### config.mk
export PLATFORM = ihp-sg13g2
export DESIGN_NAME = port_input_conditioner
export DESIGN_NICKNAME = d
export VERILOG_FILES = /design/src/rtl/port_input_conditioner.sv
export SDC_FILE = /design/constraint.sdc
export NUM_CORES = 1
export LEC_CHECK = 0
export ABC_AREA = 1
export BUFFER_PORTS_ARGS = -buffer_cell sg13g2_buf_2
export CAP_MARGIN = 15
export CELL_PAD_IN_SITES_DETAIL_PLACEMENT = 2
export CELL_PAD_IN_SITES_GLOBAL_PLACEMENT = 2
export CORE_MARGIN = 35
export CORE_UTILIZATION = 37
export DETAILED_ROUTE_END_ITERATION = 8
export GPL_ROUTABILITY_DRIVEN = 0
export GPL_TIMING_DRIVEN = 0
export PLACE_DENSITY = 0.84
export SLEW_MARGIN = 20
export SYNTH_ARGS = -nofsm -noshare
export SYNTH_HDL_FRONTEND = slang
export SYNTH_SLANG_ARGS = --single-unit
### constraint.sdc
create_clock -name clk -period 0.8 [get_ports clk]
set_clock_uncertainty 0.15 [all_clocks]
set_input_delay 0.08 -clock clk [delete_from_list [all_inputs] [get_ports clk]]
set_output_delay 0.08 -clock clk [all_outputs]
set_load 0.1 [all_outputs]
### src/rtl/port_input_conditioner.sv
// -----------------------------------------------------------------------------
// port_input_conditioner
//
// Conditions WIDTH asynchronous board pins for the CPU input port. Each pin is
// brought into the clk domain through a two-flop synchronizer and then
// debounced. A new level is accepted only after DEBOUNCE_CYCLES consecutive
// clock edges on which the synchronized pin disagrees with the accepted level.
// Every accepted flip produces a one-cycle change pulse and sets a sticky
// event flag that software clears per bit.
//
// Parameters
//   DEBOUNCE_CYCLES  consecutive mismatching edges needed to flip (1..255)
//   WIDTH            number of pins conditioned
//
// Ports
//   clk         in   system clock, all state on the rising edge
//   rst         in   synchronous active-high reset, overrides all other inputs
//   in_raw      in   asynchronous pin levels from the board
//   in_evt_clr  in   per-bit clear mask for out_evt
//   out_port    out  debounced stable levels
//   out_change  out  one-cycle pulse per bit on the cycle after a flip
//   out_evt     out  sticky per-bit change flags (set beats clear)
//
// All outputs come straight from flops.
// -----------------------------------------------------------------------------
module port_input_conditioner #(
    parameter int unsigned DEBOUNCE_CYCLES = 4,
    parameter int unsigned WIDTH           = 4
) (
    input  logic             clk,
    input  logic             rst,
    input  logic [WIDTH-1:0] in_raw,
    input  logic [WIDTH-1:0] in_evt_clr,
    output logic [WIDTH-1:0] out_port,
    output logic [WIDTH-1:0] out_change,
    output logic [WIDTH-1:0] out_evt
);

    localparam int unsigned      CNT_W    = $clog2(DEBOUNCE_CYCLES + 1);
    // Count value on which the DEBOUNCE_CYCLES-th mismatching edge flips.
    localparam logic [CNT_W-1:0] CNT_LAST = CNT_W'(DEBOUNCE_CYCLES - 1);

    // Per-bit debounce state. The state is not stored separately: it is fully
    // determined by whether the synchronized pin agrees with the accepted level.
    typedef enum logic {
        ST_STABLE,
        ST_PENDING
    } bit_state_e;

    logic [WIDTH-1:0] sync1_q,  sync1_d;
    logic [WIDTH-1:0] sync2_q,  sync2_d;
    logic [WIDTH-1:0] port_q,   port_d;
    logic [WIDTH-1:0] change_q, change_d;
    logic [WIDTH-1:0] evt_q,    evt_d;
    logic [CNT_W-1:0] cnt_q [WIDTH];
    logic [CNT_W-1:0] cnt_d [WIDTH];

    bit_state_e       bit_state [WIDTH];
    logic [WIDTH-1:0] flip;

    // NOTE: every signal written here gets a default before any branch, so no
    // path through the block can leave a value unassigned and infer a latch.
    always_comb begin
        sync1_d = in_raw;
        sync2_d = sync1_q;
        flip    = '0;

        for (int i = 0; i < int'(WIDTH); i++) begin
            cnt_d[i]     = cnt_q[i];
            bit_state[i] = (sync2_q[i] == port_q[i]) ? ST_STABLE : ST_PENDING;

            unique case (bit_state[i])
                ST_STABLE: begin
                    // Pin agrees with the accepted level: any partial count
                    // from a glitch is discarded here.
                    cnt_d[i] = '0;
                end
                ST_PENDING: begin
                    if (cnt_q[i] == CNT_LAST) begin
                        flip[i]  = 1'b1;
                        cnt_d[i] = '0;
                    end else if (cnt_q[i] < CNT_LAST) begin
                        cnt_d[i] = cnt_q[i] + 1'b1;
                    end
                    // Above CNT_LAST is unreachable; the counter holds there
                    // rather than wrapping.
                end
                default: cnt_d[i] = '0;
            endcase
        end

        port_d   = port_q ^ flip;
        change_d = flip;
        // A flip sets the flag even when a clear is requested on the same edge.
        evt_d    = flip | (evt_q & ~in_evt_clr);
    end

    // NOTE: sequential state uses non-blocking assignments so every flop
    // samples pre-edge values regardless of statement order.
    always_ff @(posedge clk) begin
        if (rst) begin
            sync1_q  <= '0;
            sync2_q  <= '0;
            port_q   <= '0;
            change_q <= '0;
            evt_q    <= '0;
            // NOTE: the counter array is real per-bit state, not a RAM, so it
            // is cleared element by element; otherwise a partial count would
            // survive reset and shorten the next debounce.
            for (int i = 0; i < int'(WIDTH); i++) begin
                cnt_q[i] <= '0;
            end
        end else begin
            sync1_q  <= sync1_d;
            sync2_q  <= sync2_d;
            port_q   <= port_d;
            change_q <= change_d;
            evt_q    <= evt_d;
            for (int i = 0; i < int'(WIDTH); i++) begin
                cnt_q[i] <= cnt_d[i];
            end
        end
    end

    assign out_port   = port_q;
    assign out_change = change_q;
    assign out_evt    = evt_q;

endmodule

# == Word-level counts from Yosys, hierarchy flattened ==
# Memories as Yosys holds them, arrays and structs flattened.
# Cells that the tools add are included.
# totals
register_bits,20
elab_cells,61
memories,1
mem_bits_rw,12
out_inout_bits,12
# memory_table
name,depth,word_bits,read_ports,rd_clocked_by_memory_dff,write_ports,line_no,rtl
cnt_q,4,3,4,0,4,55,logic [CNT_W-1:0] cnt_q [WIDTH];
# op_classes
bitwise,8
eq_ne,8
n_mux,31
n_addsub,4
magnitude_cmp,4
# op_table
op,n
3-bit two-way mux,12
3-bit one-hot mux with 2 select lines,4
1-bit two-way mux,15
"3-bit by 1-bit adder with 3-bit output, second input constant",4
"3-bit by 2-bit == test with 1-bit output, second input constant",4
"3-bit by 2-bit less-than comparator with 1-bit output, second input constant",4
4-bit AND,1
1-bit == test,4
4-bit inverter,1
1-bit OR,4
4-bit OR,1
4-bit XOR,1

# == Logic depth before layout (Yosys ltp) ==
# Gate-level depths: netlist of the first run.
# logic_depth
word_depth,5
ltp_mapped,5
depth_no_buf,5

# == Worst setup path after synthesis of the first run ==
# OpenSTA, ideal clock, no wires.
# synth_path
path_kind,register -> register
start,register port_q[0] (netlist: out_port[0])
end,memory cnt_q[0][0] (netlist bit)
synth_period_minus_slack_ns,1.047
setup_ns,0.131
setup_slack_ns,-0.247
t_arrival_ns,0.766
path_stages_with_launch,5
cell_sequence,dfrbpq_1 -> inv_1 -> nand2_1 -> nand2_1 -> nor3_1
# synth_lines
item,line_no,rtl
start: declaration,52,"logic [WIDTH-1:0] port_q, port_d;"
start signal: assignment,116,port_q <= port_d;
end: declaration,55,

==> results of run 1 <==
## state kept, by name, summed over array words and instances, names as in the netlist
signal,flops
out_change,4
out_evt,4
cnt_q,12
sync2_q,4
out_port,4
sync1_q,4
## metal layers
metal | up-vias | track usage
Metal5 | - | 0
Metal4 | 0 | 0
Metal3 | 2 | 0.0456
Metal2 | 489 | 0.0868
Metal1 | 606 | -
## tightest hold or removal path, stage by stage
cell	delay, ns
buf_2	0.10
a21oi_2	0.05
nand2_2	0.05
nor3_2	0.03
## per-stage QoR
step / hold slack (ns) / area [µm²] / setup TNS [ns]
finish: -0.0244 / 3720 / -0.0764
global route: -0.0268 / 3720 / -0.865
CTS: -0.0378 / 3540 / -0.0134
detailed placement: 0.0862 / 2940 / -2.33
global placement: 0.0823 / 2930 / -0.00858
floorplan: 0.0189 / 2740 / -0.610
## cell type report
cell class                 instances  area share
tie                               32      0.0624
buffer                             1     0.00634
timing repair buffer              51       0.186
inverter                          17      0.0356
sequential                        32       0.431
multi-input combinational         84       0.232
clock buffer                      15      0.0468
## worst min-delay path by stage
stage	from	to	slack (ns)	depth (start not counted)
finish	rst	cnt_q[0][2]	-0.02	4
detailed placement	in_raw[3]	sync1_q[3]	0.09	2
CTS	rst	cnt_q[0][1]	-0.04	4
global placement	in_raw[1]	sync1_q[1]	0.08	2
global route	rst	cnt_q[0][2]	-0.03	4
floorplan	in_raw[0]	sync1_q[0]	0.02	1
## Yosys cell counts
cell / number
nor2b_1: 16
a21oi_1: 3
tiehi: 1
nor2_1: 8
nand3b_1: 4
nand2_2: 1
buf_8: 1
inv_1: 12
dfrbpq_1: 32
inv_4: 4
nor3_1: 12
nand3_1: 8
nor2b_2: 4
nand2_1: 27
a21oi_2: 1
inv_2: 1
## power groups by stage
stage / clock [mW] / combinational, mW / sequential [mW]
after floorplan: 0 / 0.0614 / 2.22
after global placement: 0 / 0.0844 / 2.22
after detailed placement: 0 / 0.0892 / 2.22
after CTS: 0.913 / 0.117 / 2.20
after global routing: 0.983 / 0.144 / 2.20
final: 0.899 / 0.132 / 2.20
## what timing repair did
item,CTS,global route
resized for setup,38,22
endpoints found under the hold margin,21,12
endpoints found under the setup margin,24,24
pin swaps,4,7
setup buffers,10,10
## cell usage in the layout, fill, tap and decap left out
master | netlist | routed
nand3_1 | 8 | 8
inv_1 | 12 | 7
buf_1 | 0 | 23
nor3_2 | 0 | 7
dlygate4sd3_1 | 0 | 9
tiehi | 1 | 32
nor2b_1 | 16 | 13
nor3_1 | 12 | 5
a21oi_2 | 1 | 4
buf_2 | 0 | 13
buf_8 | 1 | 12
buf_4 | 0 | 9
inv_2 | 1 | 4
nor2_1 | 8 | 7
nand3b_1 | 4 | 4
dfrbpq_2 | 0 | 20
nor2b_2 | 4 | 7
nand2_2 | 1 | 14
nor2_2 | 0 | 1
nand2_1 | 27 | 14
buf_16 | 0 | 1
dfrbpq_1 | 32 | 12
inv_4 | 4 | 6
## logic make-up after synthesis
family | after synthesis
flip-flops | 32
buffers and inverters | 18
AND/OR/NAND/NOR | 80
AO/OA/AOI/OAI | 4
other | 1
==> metrics.md, run 1 <==
| Metric | Value |
|---|---|
| Status | `finished, violations left` |
| Failing checks | `hold timing, setup timing` |
| Slowest stage delay, CP | `0.19 ns` |
| Worst Setup Slack post-DPL | `-0.209 ns` |
| Initial antenna violation count | `0` |
| Worst path bufs/invs | `1` |
| Layout fillers | `about 360` |
| Top layer in use | `Metal4` |
| Max-fanout violation count | `0` |
| Multi-input gate area | `between 800 and 900 µm²` |
| Worst R2R Start | `cnt_q[0][0]` |
| Critical path endpoint | `out_port[0]` |
| Compound-Gate Fraction of Synth Area | `0.0170` |
| CP Capture Type | `flop` |
| Sequential share of the synthesized area | `0.640` |
| CTS tree | `built` |
| Die area | `about 0.023 mm²` |
| CP Launch Point | `cnt_q[0][0]` |
| Routed vias | `1097` |
| Total congestion overflow | `0` |
| Max Clk Rate | `approximately 1.2 GHz` |
| Post-synth cell types | `16` |
| Simple-gate share of the synthesized area | `0.283` |
| Internal power | `roughly 2.8 mW` |
| # port buffers | `21` |
| Nets@finish | `~240` |
| Reg2Reg Setup Slack | `-0.03 ns` |
| Xor-xnor portion of the synthesized cell area | `0` |
| Clk network pwr share | `0.278` |
| I/O pins | `22` |
| Leak pwr | `around 180 nW` |
| Crit start category | `flop` |
| Initial drt markers | `60` |
| WP depth | `4` |
| DRT Metal2 WL | `~3500 µm` |
| Largest net degree at the start of global routing | `9` |
| First-pass GRT wire length | `between 8000 and 9000 µm` |
| CP cell instances | `buf_1 -> nand3_1 -> nand2_1 -> nor2b_1` |
| Metal4 wire length | `10 µm` |
| Die width | `between 150 and 200 µm` |
| Vias in the first global route | `~1200` |
| HP Class | `primary input to flop` |
| Psw | `~0.48 mW` |
| WP data arrival | `0.78 ns` |
| Crit path time final | `0.826 ns` |
| Share of cells above drive strength 1 | `0.422` |
| Top-area cell type share of the netlist area | `0.640` |
| Fin worst setup slack | `-0.0262 ns` |
| Storage cell area | `approximately 0.0016 mm²` |
| # clock sinks | `32` |
| Max Slew Vio Count | `0` |
| Final period utilization | `1.03` |
| 1st-pass router iterations | `3` |
| Worst EP required | `between 0.7 and 0.8 ns` |
| Area contributors post-synth | `dfrbpq_1 (64%), nand2_1 (8.0%), nor2b_1 (5.9%)` |
| Total Wirelength | `around 5700 µm` |
| Mapped Avg Cell Area | `18.1 µm²` |
| Initial Util | `0.399` |
| Top delay family on crit path | `simple AND/OR/NAND/NOR gates` |
| Clk buf depth | `2` |
| Vias/cell | `between 4 and 5` |
| # setup viols final | `8` |
| Mux share of post-synthesis cell area | `0` |
| Cts bufs inserted | `9` |
| Maximum net fanout on the critical path | `3` |
| Slew of the pin with the lowest slew margin | `approximately 0.12 ns` |
| Power per cell area | `approximately 870 mW/mm²` |
| ANT nets after route | `0` |
| Max-slew headroom | `0.953` |
| Wire length on Metal3 | `2150 µm` |
| Detailed-route DRC error count | `0` |
| Core area | `between 0.006 and 0.007 mm²` |
| Worst reg-to-reg path cell count | `4` |
| Mapped Cells | `135` |
| Dominant cell type by area after synthesis | `dfrbpq_1` |
| Htree depth | `3` |
| Ant. Diodes | `0` |
| Clock Root Buffer | `buf_4` |
| RR Endpoint | `out_port[0]` |
| Sequential share of power | `0.681` |
| Tot Pwr | `3.23 mW` |
| MaxCap Viol Count | `0` |
| Yosys reg bits | `32` |
| Ys Warns | `1` |
| Maximum vdd drop | `11.3 mV` |
| Clock latency at the later pin of the worst-skew pair | `roughly 0.22 ns` |
| Die H | `151 µm` |
| Detailed Place HPWL | `between 3000 and 4000 µm` |
| Tapcell count | `0` |
| Placed cells | `188` |
| Switching share of power | `0.148` |
| Final Hold Viols | `9` |
| Num rows | `20` |
| Hold_buf cts | `9` |
| Clock slew seen by the registers of the worst setup and hold paths | `around 0.040 ns` |
| Fin cells | `232` |
| Drt wl/cell | `around 24 µm` |
| Hold_ws | `-0.0244 ns` |
| Synth-to-layout area growth | `52.0%` |
| Critical path class | `flop to flop` |
| CP max-delay cell | `dfrbpq_2` |
| Synth Cell Area | `about 0.0024 mm²` |
| Post-layout util | `0.607` |
| Part of the power in combinational logic | `0.041` |
| Largest family of logic cells by synthesized area | `simple AND/OR/NAND/NOR gates` |
| GRT Resource Usage Total | `0.0320` |
| RSZ-0062 raised after global routing | `yes` |
Note: power is estimated with default switching activity, not from simulation.
==> inputs of run 2 (changes only) <==
Settings changed: CORE_UTILIZATION 37 to 39, CTS_BUF_LIST set to sg13g2_buf_2 sg13g2_buf_4 sg13g2_buf_8, PLACE_DENSITY 0.84 to 0.88.
==> run 2 against run 1 <==
Effect of this change: the run still ends with hold timing, setup timing unresolved; fmax fell by 3.7%; hold slack improved by 0.021 ns; routed wire length is 21% higher; register-to-register slack worse by 0.03 ns; sequential share of layout area fell by 0.51 points; sequential power is essentially flat; power is 4.0% higher; global-route usage increased by 0.49 points.
==> metrics.md, run 2 (synthesis results as in run 1) <==
| Metric | Value |
|---|---|
| Maximum net fanout on the critical path | `4` |
| 1st-pass router iterations | `4` |
| Fin worst setup slack | `-0.0580 ns` |
| Initial drt markers | `61` |
| Commonest non-fill, non-tap cells in the layout | `tiehi (32), buf_2 (22), dfrbpq_2 (21)` |
| Clk buf depth | `2` |
| Clock slew seen by the registers of the worst setup and hold paths | `about 0.05 ns` |
| Detailed Place HPWL | `3870 µm` |
| Nets@finish | `around 240` |
| RSZ-0062 raised after global routing | `yes` |
| Initial antenna violation count | `0` |
| Fin cells | `230` |
| Num rows | `20` |
| Largest net degree at the start of global routing | `9` |
| Multi-input gate area | `about 900 µm²` |
| MaxCap Viol Count | `0` |
| # clock sinks | `32` |
| Crit path time final | `between 0.8 and 0.9 ns` |
| Post-layout util | `0.630` |
| CTS tree | `built` |
| Reg2Reg Setup Slack | `-0.06 ns` |
| Reg with most FFs | `cnt_q` |
| HP Class | `primary input to flop` |
| Tapcell count | `0` |
| Worst reg-to-reg path cell count | `4` |
| Initial Util | `0.409` |
| Wire length on Metal3 | `2540 µm` |
| Vias in the first global route | `between 1000 and 1500` |
| Die width | `approximately 150 µm` |
| Hold_ws | `-0.00332 ns` |
| Total Wirelength | `~6900 µm` |
| Worst Setup Slack post-DPL | `-0.270 ns` |
| Final period utilization | `1.07` |
| Critical path endpoint | `out_evt[1]` |
| Worst EP required | `approximately 0.76 ns` |
| Status | `finished, violations left` |
| Placed cells | `about 190` |
| Leading cell type in the layout, fill and taps excluded | `tiehi` |
| Routed vias | `between 1000 and 1500` |
| First-pass GRT wire length | `roughly 8800 µm` |
| WP data arrival | `0.82 ns` |
| Share of cells above drive strength 1 | `0.487` |
| Core area | `around 0.006 mm²` |
| Final Hold Viols | `2` |
| Cts bufs inserted | `9` |
| Ant. Diodes | `0` |
| Slew of the pin with the lowest slew margin | `~0.14 ns` |
| Die area | `roughly 0.022 mm²` |
| DRT Metal2 WL | `around 4200 µm` |
| Storage cell area | `0.00161 mm²` |
| Max-fanout violation count | `0` |
| ANT nets after route | `0` |
| Die H | `between 100 and 150 µm` |
| Critical path class | `flop to flop` |
| Leak pwr | `168 nW` |
| # port buffers | `21` |
| Htree depth | `3` |
| # setup viols final | `20` |
| Max reg flops | `12` |
| Layout fillers | `330` |
| Drt wl/cell | `just under 30 µm` |
| Metal4 wire length | `roughly 97 µm` |
| Total congestion overflow | `0` |
| Max Slew Vio Count | `0` |
| Worst R2R Start | `cnt_q[1][2]` |
| CP Launch Point | `cnt_q[1][2]` |
| Crit start category | `flop` |
| Maximum vdd drop | `around 11 mV` |
| Max Clk Rate | `about 1.2 GHz` |
| Vias/cell | `5.14` |
| Clock latency at the later pin of the worst-skew pair | `around 0.23 ns` |
| RR Endpoint | `out_evt[1]` |
| Detailed-route DRC error count | `0` |
| Clock Root Buffer | `buf_4` |
| Max-slew headroom | `0.944` |
| CP Capture Type | `flop` |
| Failing checks | `hold timing, setup timing` |
| GRT Resource Usage Total | `0.0369` |
| Hold_buf cts | `9` |
| I/O pins | `22` |
| Power per cell area | `891 mW/mm²` |
| Synth-to-layout area growth | `54.0%` |
run 2: cell count changes in the layout (fill, tap and decap cells not counted), moves of 2 or more:
cell    change
buf_2       +9
nor3_1      -4
buf_1      -11
inv_4       -2
nor3_2      +4
run 2: critical path, stage by stage (launching register included):
cell and delay (ns):
dfrbpq_2 0.20, inv_4 0.04, nor2b_2 0.15, nand3_1 0.16
nand2_1 0.06
run 2: worst min path at each step:
| stage | endpoint | depth (start not counted) | slack (ns) | startpoint |
|---|---|---|---|---|
| global route | out_change[3] | 4 | -0.02 | rst |
| global placement | sync1_q[3] | 2 | 0.08 | in_raw[3] |
| floorplan | sync1_q[0] | 1 | 0.02 | in_raw[0] |
| detailed placement | sync1_q[0] | 2 | 0.09 | in_raw[0] |
| finish | out_change[3] | 4 | -0.003 | rst |
| CTS | cnt_q[1][2] | 4 | -0.02 | rst |
run 2: area by class of cell:
class | instances | area share
buffer | 1 | 0.00625
clock buffer | 16 | 0.0515
inverter | 17 | 0.0327
multi-input combinational | 84 | 0.238
sequential | 32 | 0.426
tie | 32 | 0.0616
timing repair buffer | 48 | 0.185
run 2: layer usage:
layer,part of all wire,global-route usage
Metal2,0.61,0.104
Metal3,0.37,0.0501
Metal4,0.014,0
Metal5,0,0
run 2: power by group:
part	internal (mW)	switching (mW)
Sequential	2.19	0.0110
Combinational	0.0659	0.0725
Clock	0.578	0.443
run 2: stage by stage:
step	TNS, ns	hold WS, ns	power [mW]	area, µm²
2_1_floorplan	-0.610	0.0189	2.28	2740
5_1_grt	-1.45	-0.0155	3.46	3770
4_1_cts	-0.0535	-0.0227	3.33	3590
3_5_place_dp	-2.79	0.0888	2.31	2940
3_3_place_gp	-0.00215	0.0833	2.30	2930
6_report	-0.517	-0.00332	3.36	3770
run 2: timing repair:
action / in CTS / in global routing
gates resized for setup: 41 / 25
setup buffers: 10 / 8
setup endpoints to repair: 29 / 29
hold endpoints to repair: 22 / 8
pin swaps: 6 / 11
==> inputs of run 3 (changes only) <==
--- a/constraint.sdc
+++ b/constraint.sdc
@@ -3,3 +3,3 @@
 set_input_delay 0.08 -clock clk [delete_from_list [all_inputs] [get_ports clk]]
 set_output_delay 0.08 -clock clk [all_outputs]
-set_load 0.1 [all_outputs]
+set_load 0.02 [all_outputs]
==> run 3 against run 2 <==
Effect of this change: the flow still finishes with violations (hold timing, setup timing); clock-buffer cell count down 7; cell count is 4.8% lower; global-route usage fell by 0.40 points; flip-flop and latch count did not move; die area did not move; fmax is 2.3% higher; power is 7.3% lower; worst setup slack improved by 0.019 ns; sequential power hardly changed; critical path depth unchanged; register-to-register slack better by 0.02 ns; clock power shrank 23%.
==> metrics.md, run 3 (synthesis results as in run 1) <==
| Metric | Value |
|---|---|
| Worst Setup Slack post-DPL | `-0.194 ns` |
| 1st-pass router iterations | `4` |
| Multi-input gate area | `~890 µm²` |
| Clk buf depth | `2` |
| Clock Root Buffer | `buf_4` |
| Max-fanout violation count | `0` |
| Maximum vdd drop | `between 9 and 10 mV` |
| Reg with most FFs | `cnt_q` |
| Largest net degree at the start of global routing | `9` |
| Slew of the pin with the lowest slew margin | `roughly 0.11 ns` |
| Cts bufs inserted | `9` |
| Max reg flops | `12` |
| Vias/cell | `approximately 4.8` |
| Commonest non-fill, non-tap cells in the layout | `tiehi (32), buf_2 (20), dfrbpq_2 (16), dfrbpq_1 (16), nand2_1 (15)` |
| CP cell instances | `nand2_2 -> nor2b_2 -> nand3_1 -> nand2_1` |
| MaxCap Viol Count | `0` |
| Initial drt markers | `between 40 and 50` |
| Drt wl/cell | `between 20 and 30 µm` |
| Layout fillers | `358` |
| Num rows | `20` |
| Clock slew seen by the registers of the worst setup and hold paths | `about 0.04 ns` |
| Wire length on Metal3 | `between 2000 and 2500 µm` |
| CTS tree | `built` |
| Die width | `roughly 150 µm` |
| # clock sinks | `32` |
| CP max-delay cell | `dfrbpq_2` |
| Fin worst setup slack | `-0.0390 ns` |
| ANT nets after route | `0` |
| Slowest stage delay, CP | `between 0.2 and 0.25 ns` |
| Max Clk Rate | `about 1.2 GHz` |
| # setup viols final | `9` |
| GRT Resource Usage Total | `0.0329` |
| Crit path time final | `about 0.84 ns` |
| Initial antenna violation count | `0` |
| Metal4 wire length | `~13 µm` |
| Max Slew Vio Count | `0` |
| Worst EP required | `0.75 ns` |
| Storage cell area | `about 0.0016 mm²` |
| Die area | `0.0223 mm²` |
| I/O pins | `22` |
| Total Wirelength | `approximately 5800 µm` |
| Synth-to-layout area growth | `43.0%` |
| Failing checks | `hold timing, setup timing` |
| Total congestion overflow | `0` |
| Leak pwr | `between 150 and 200 nW` |
| Critical path class | `flop to flop` |
| Share of cells above drive strength 1 | `0.429` |
| Detailed Place HPWL | `between 3000 and 4000 µm` |
| Maximum net fanout on the critical path | `4` |
| Fin cells | `around 220` |
| Final period utilization | `1.05` |
| Die H | `149 µm` |
| CP Capture Type | `flop` |
| Final Hold Viols | `8` |
| RSZ-0062 raised after global routing | `yes` |
| Detailed-route DRC error count | `0` |
| Hold_ws | `-0.0120 ns` |
| Vias in the first global route | `about 1100` |
| Placed cells | `~190` |
| Clock latency at the later pin of the worst-skew pair | `0.22 ns` |
| Max-slew headroom | `0.955` |
| Nets@finish | `231` |
| Tapcell count | `0` |
| Power per cell area | `889 mW/mm²` |
| Initial Util | `0.409` |
| Htree depth | `3` |
| Leading cell type in the layout, fill and taps excluded | `tiehi` |
| DRT Metal2 WL | `roughly 3700 µm` |
| Routed vias | `around 1100` |
| WP data arrival | `between 0.7 and 0.8 ns` |
| Status | `finished, violations left` |
| Core area | `0.00599 mm²` |
| Crit start category | `flop` |
| Hold_buf cts | `9` |
| First-pass GRT wire length | `7800 µm` |
| Reg2Reg Setup Slack | `-0.04 ns` |
| Ant. Diodes | `0` |
| # port buffers | `21` |
| HP Class | `primary input to flop` |
| Setup TNS | `-0.153 ns` |
## run 3: layout make-up
class                           instances  area share
Multi-Input combinational cell         84       0.254
Sequential cell                        32       0.456
Buffer                                  1     0.00674
Inverter                               17      0.0342
Tie cell                               32      0.0663
Clock buffer                            9      0.0373
Timing Repair Buffer                   44       0.146
## run 3: power by group
part	switching (mW)	internal [mW]
Clock	0.372	0.410
Sequential	0.00970	2.19
Combinational	0.0658	0.0647
## run 3: routing by layer
layer	track usage	vias up	part of all wire
Metal5	0	-	0
Metal4	0	0	0.0022
Metal3	0.0487	7	0.36
Metal2	0.0872	460	0.63
Metal1	-	591	-
## run 3: critical path, delay by kind of cell (launching register included)
family        cells  cell delay (ns)
simple gates      4             0.36
flops             1             0.21
## run 3: stage by stage
stage	util	area [µm²]	total power [mW]
2_1_floorplan	-	2670	2.27
3_3_place_gp	0.478	2860	2.29
3_5_place_dp	0.480	2870	2.30
4_1_cts	0.542	3240	3.11
5_1_grt	0.585	3500	3.21
6_report	0.585	3500	3.11
## run 3: final timing paths
kind                             startpoint       endpoint  cells past startpoint
worst min-delay path                    rst  out_change[3]                      4
worst max-delay path            cnt_q[0][0]     out_evt[0]                      4
worst max register to register  cnt_q[0][0]     out_evt[0]                      4
worst min register to register   sync1_q[3]     sync2_q[3]                      1
## run 3: timing repair
| item | 4_1_cts | 5_1_grt |
|---|---|---|
| endpoints found under the hold margin | 22 | 7 |
| endpoints found under the setup margin | 20 | 27 |
| resized for setup | 19 | 37 |
| pin swaps | 4 | 6 |
| setup buffers | 5 | 8 |
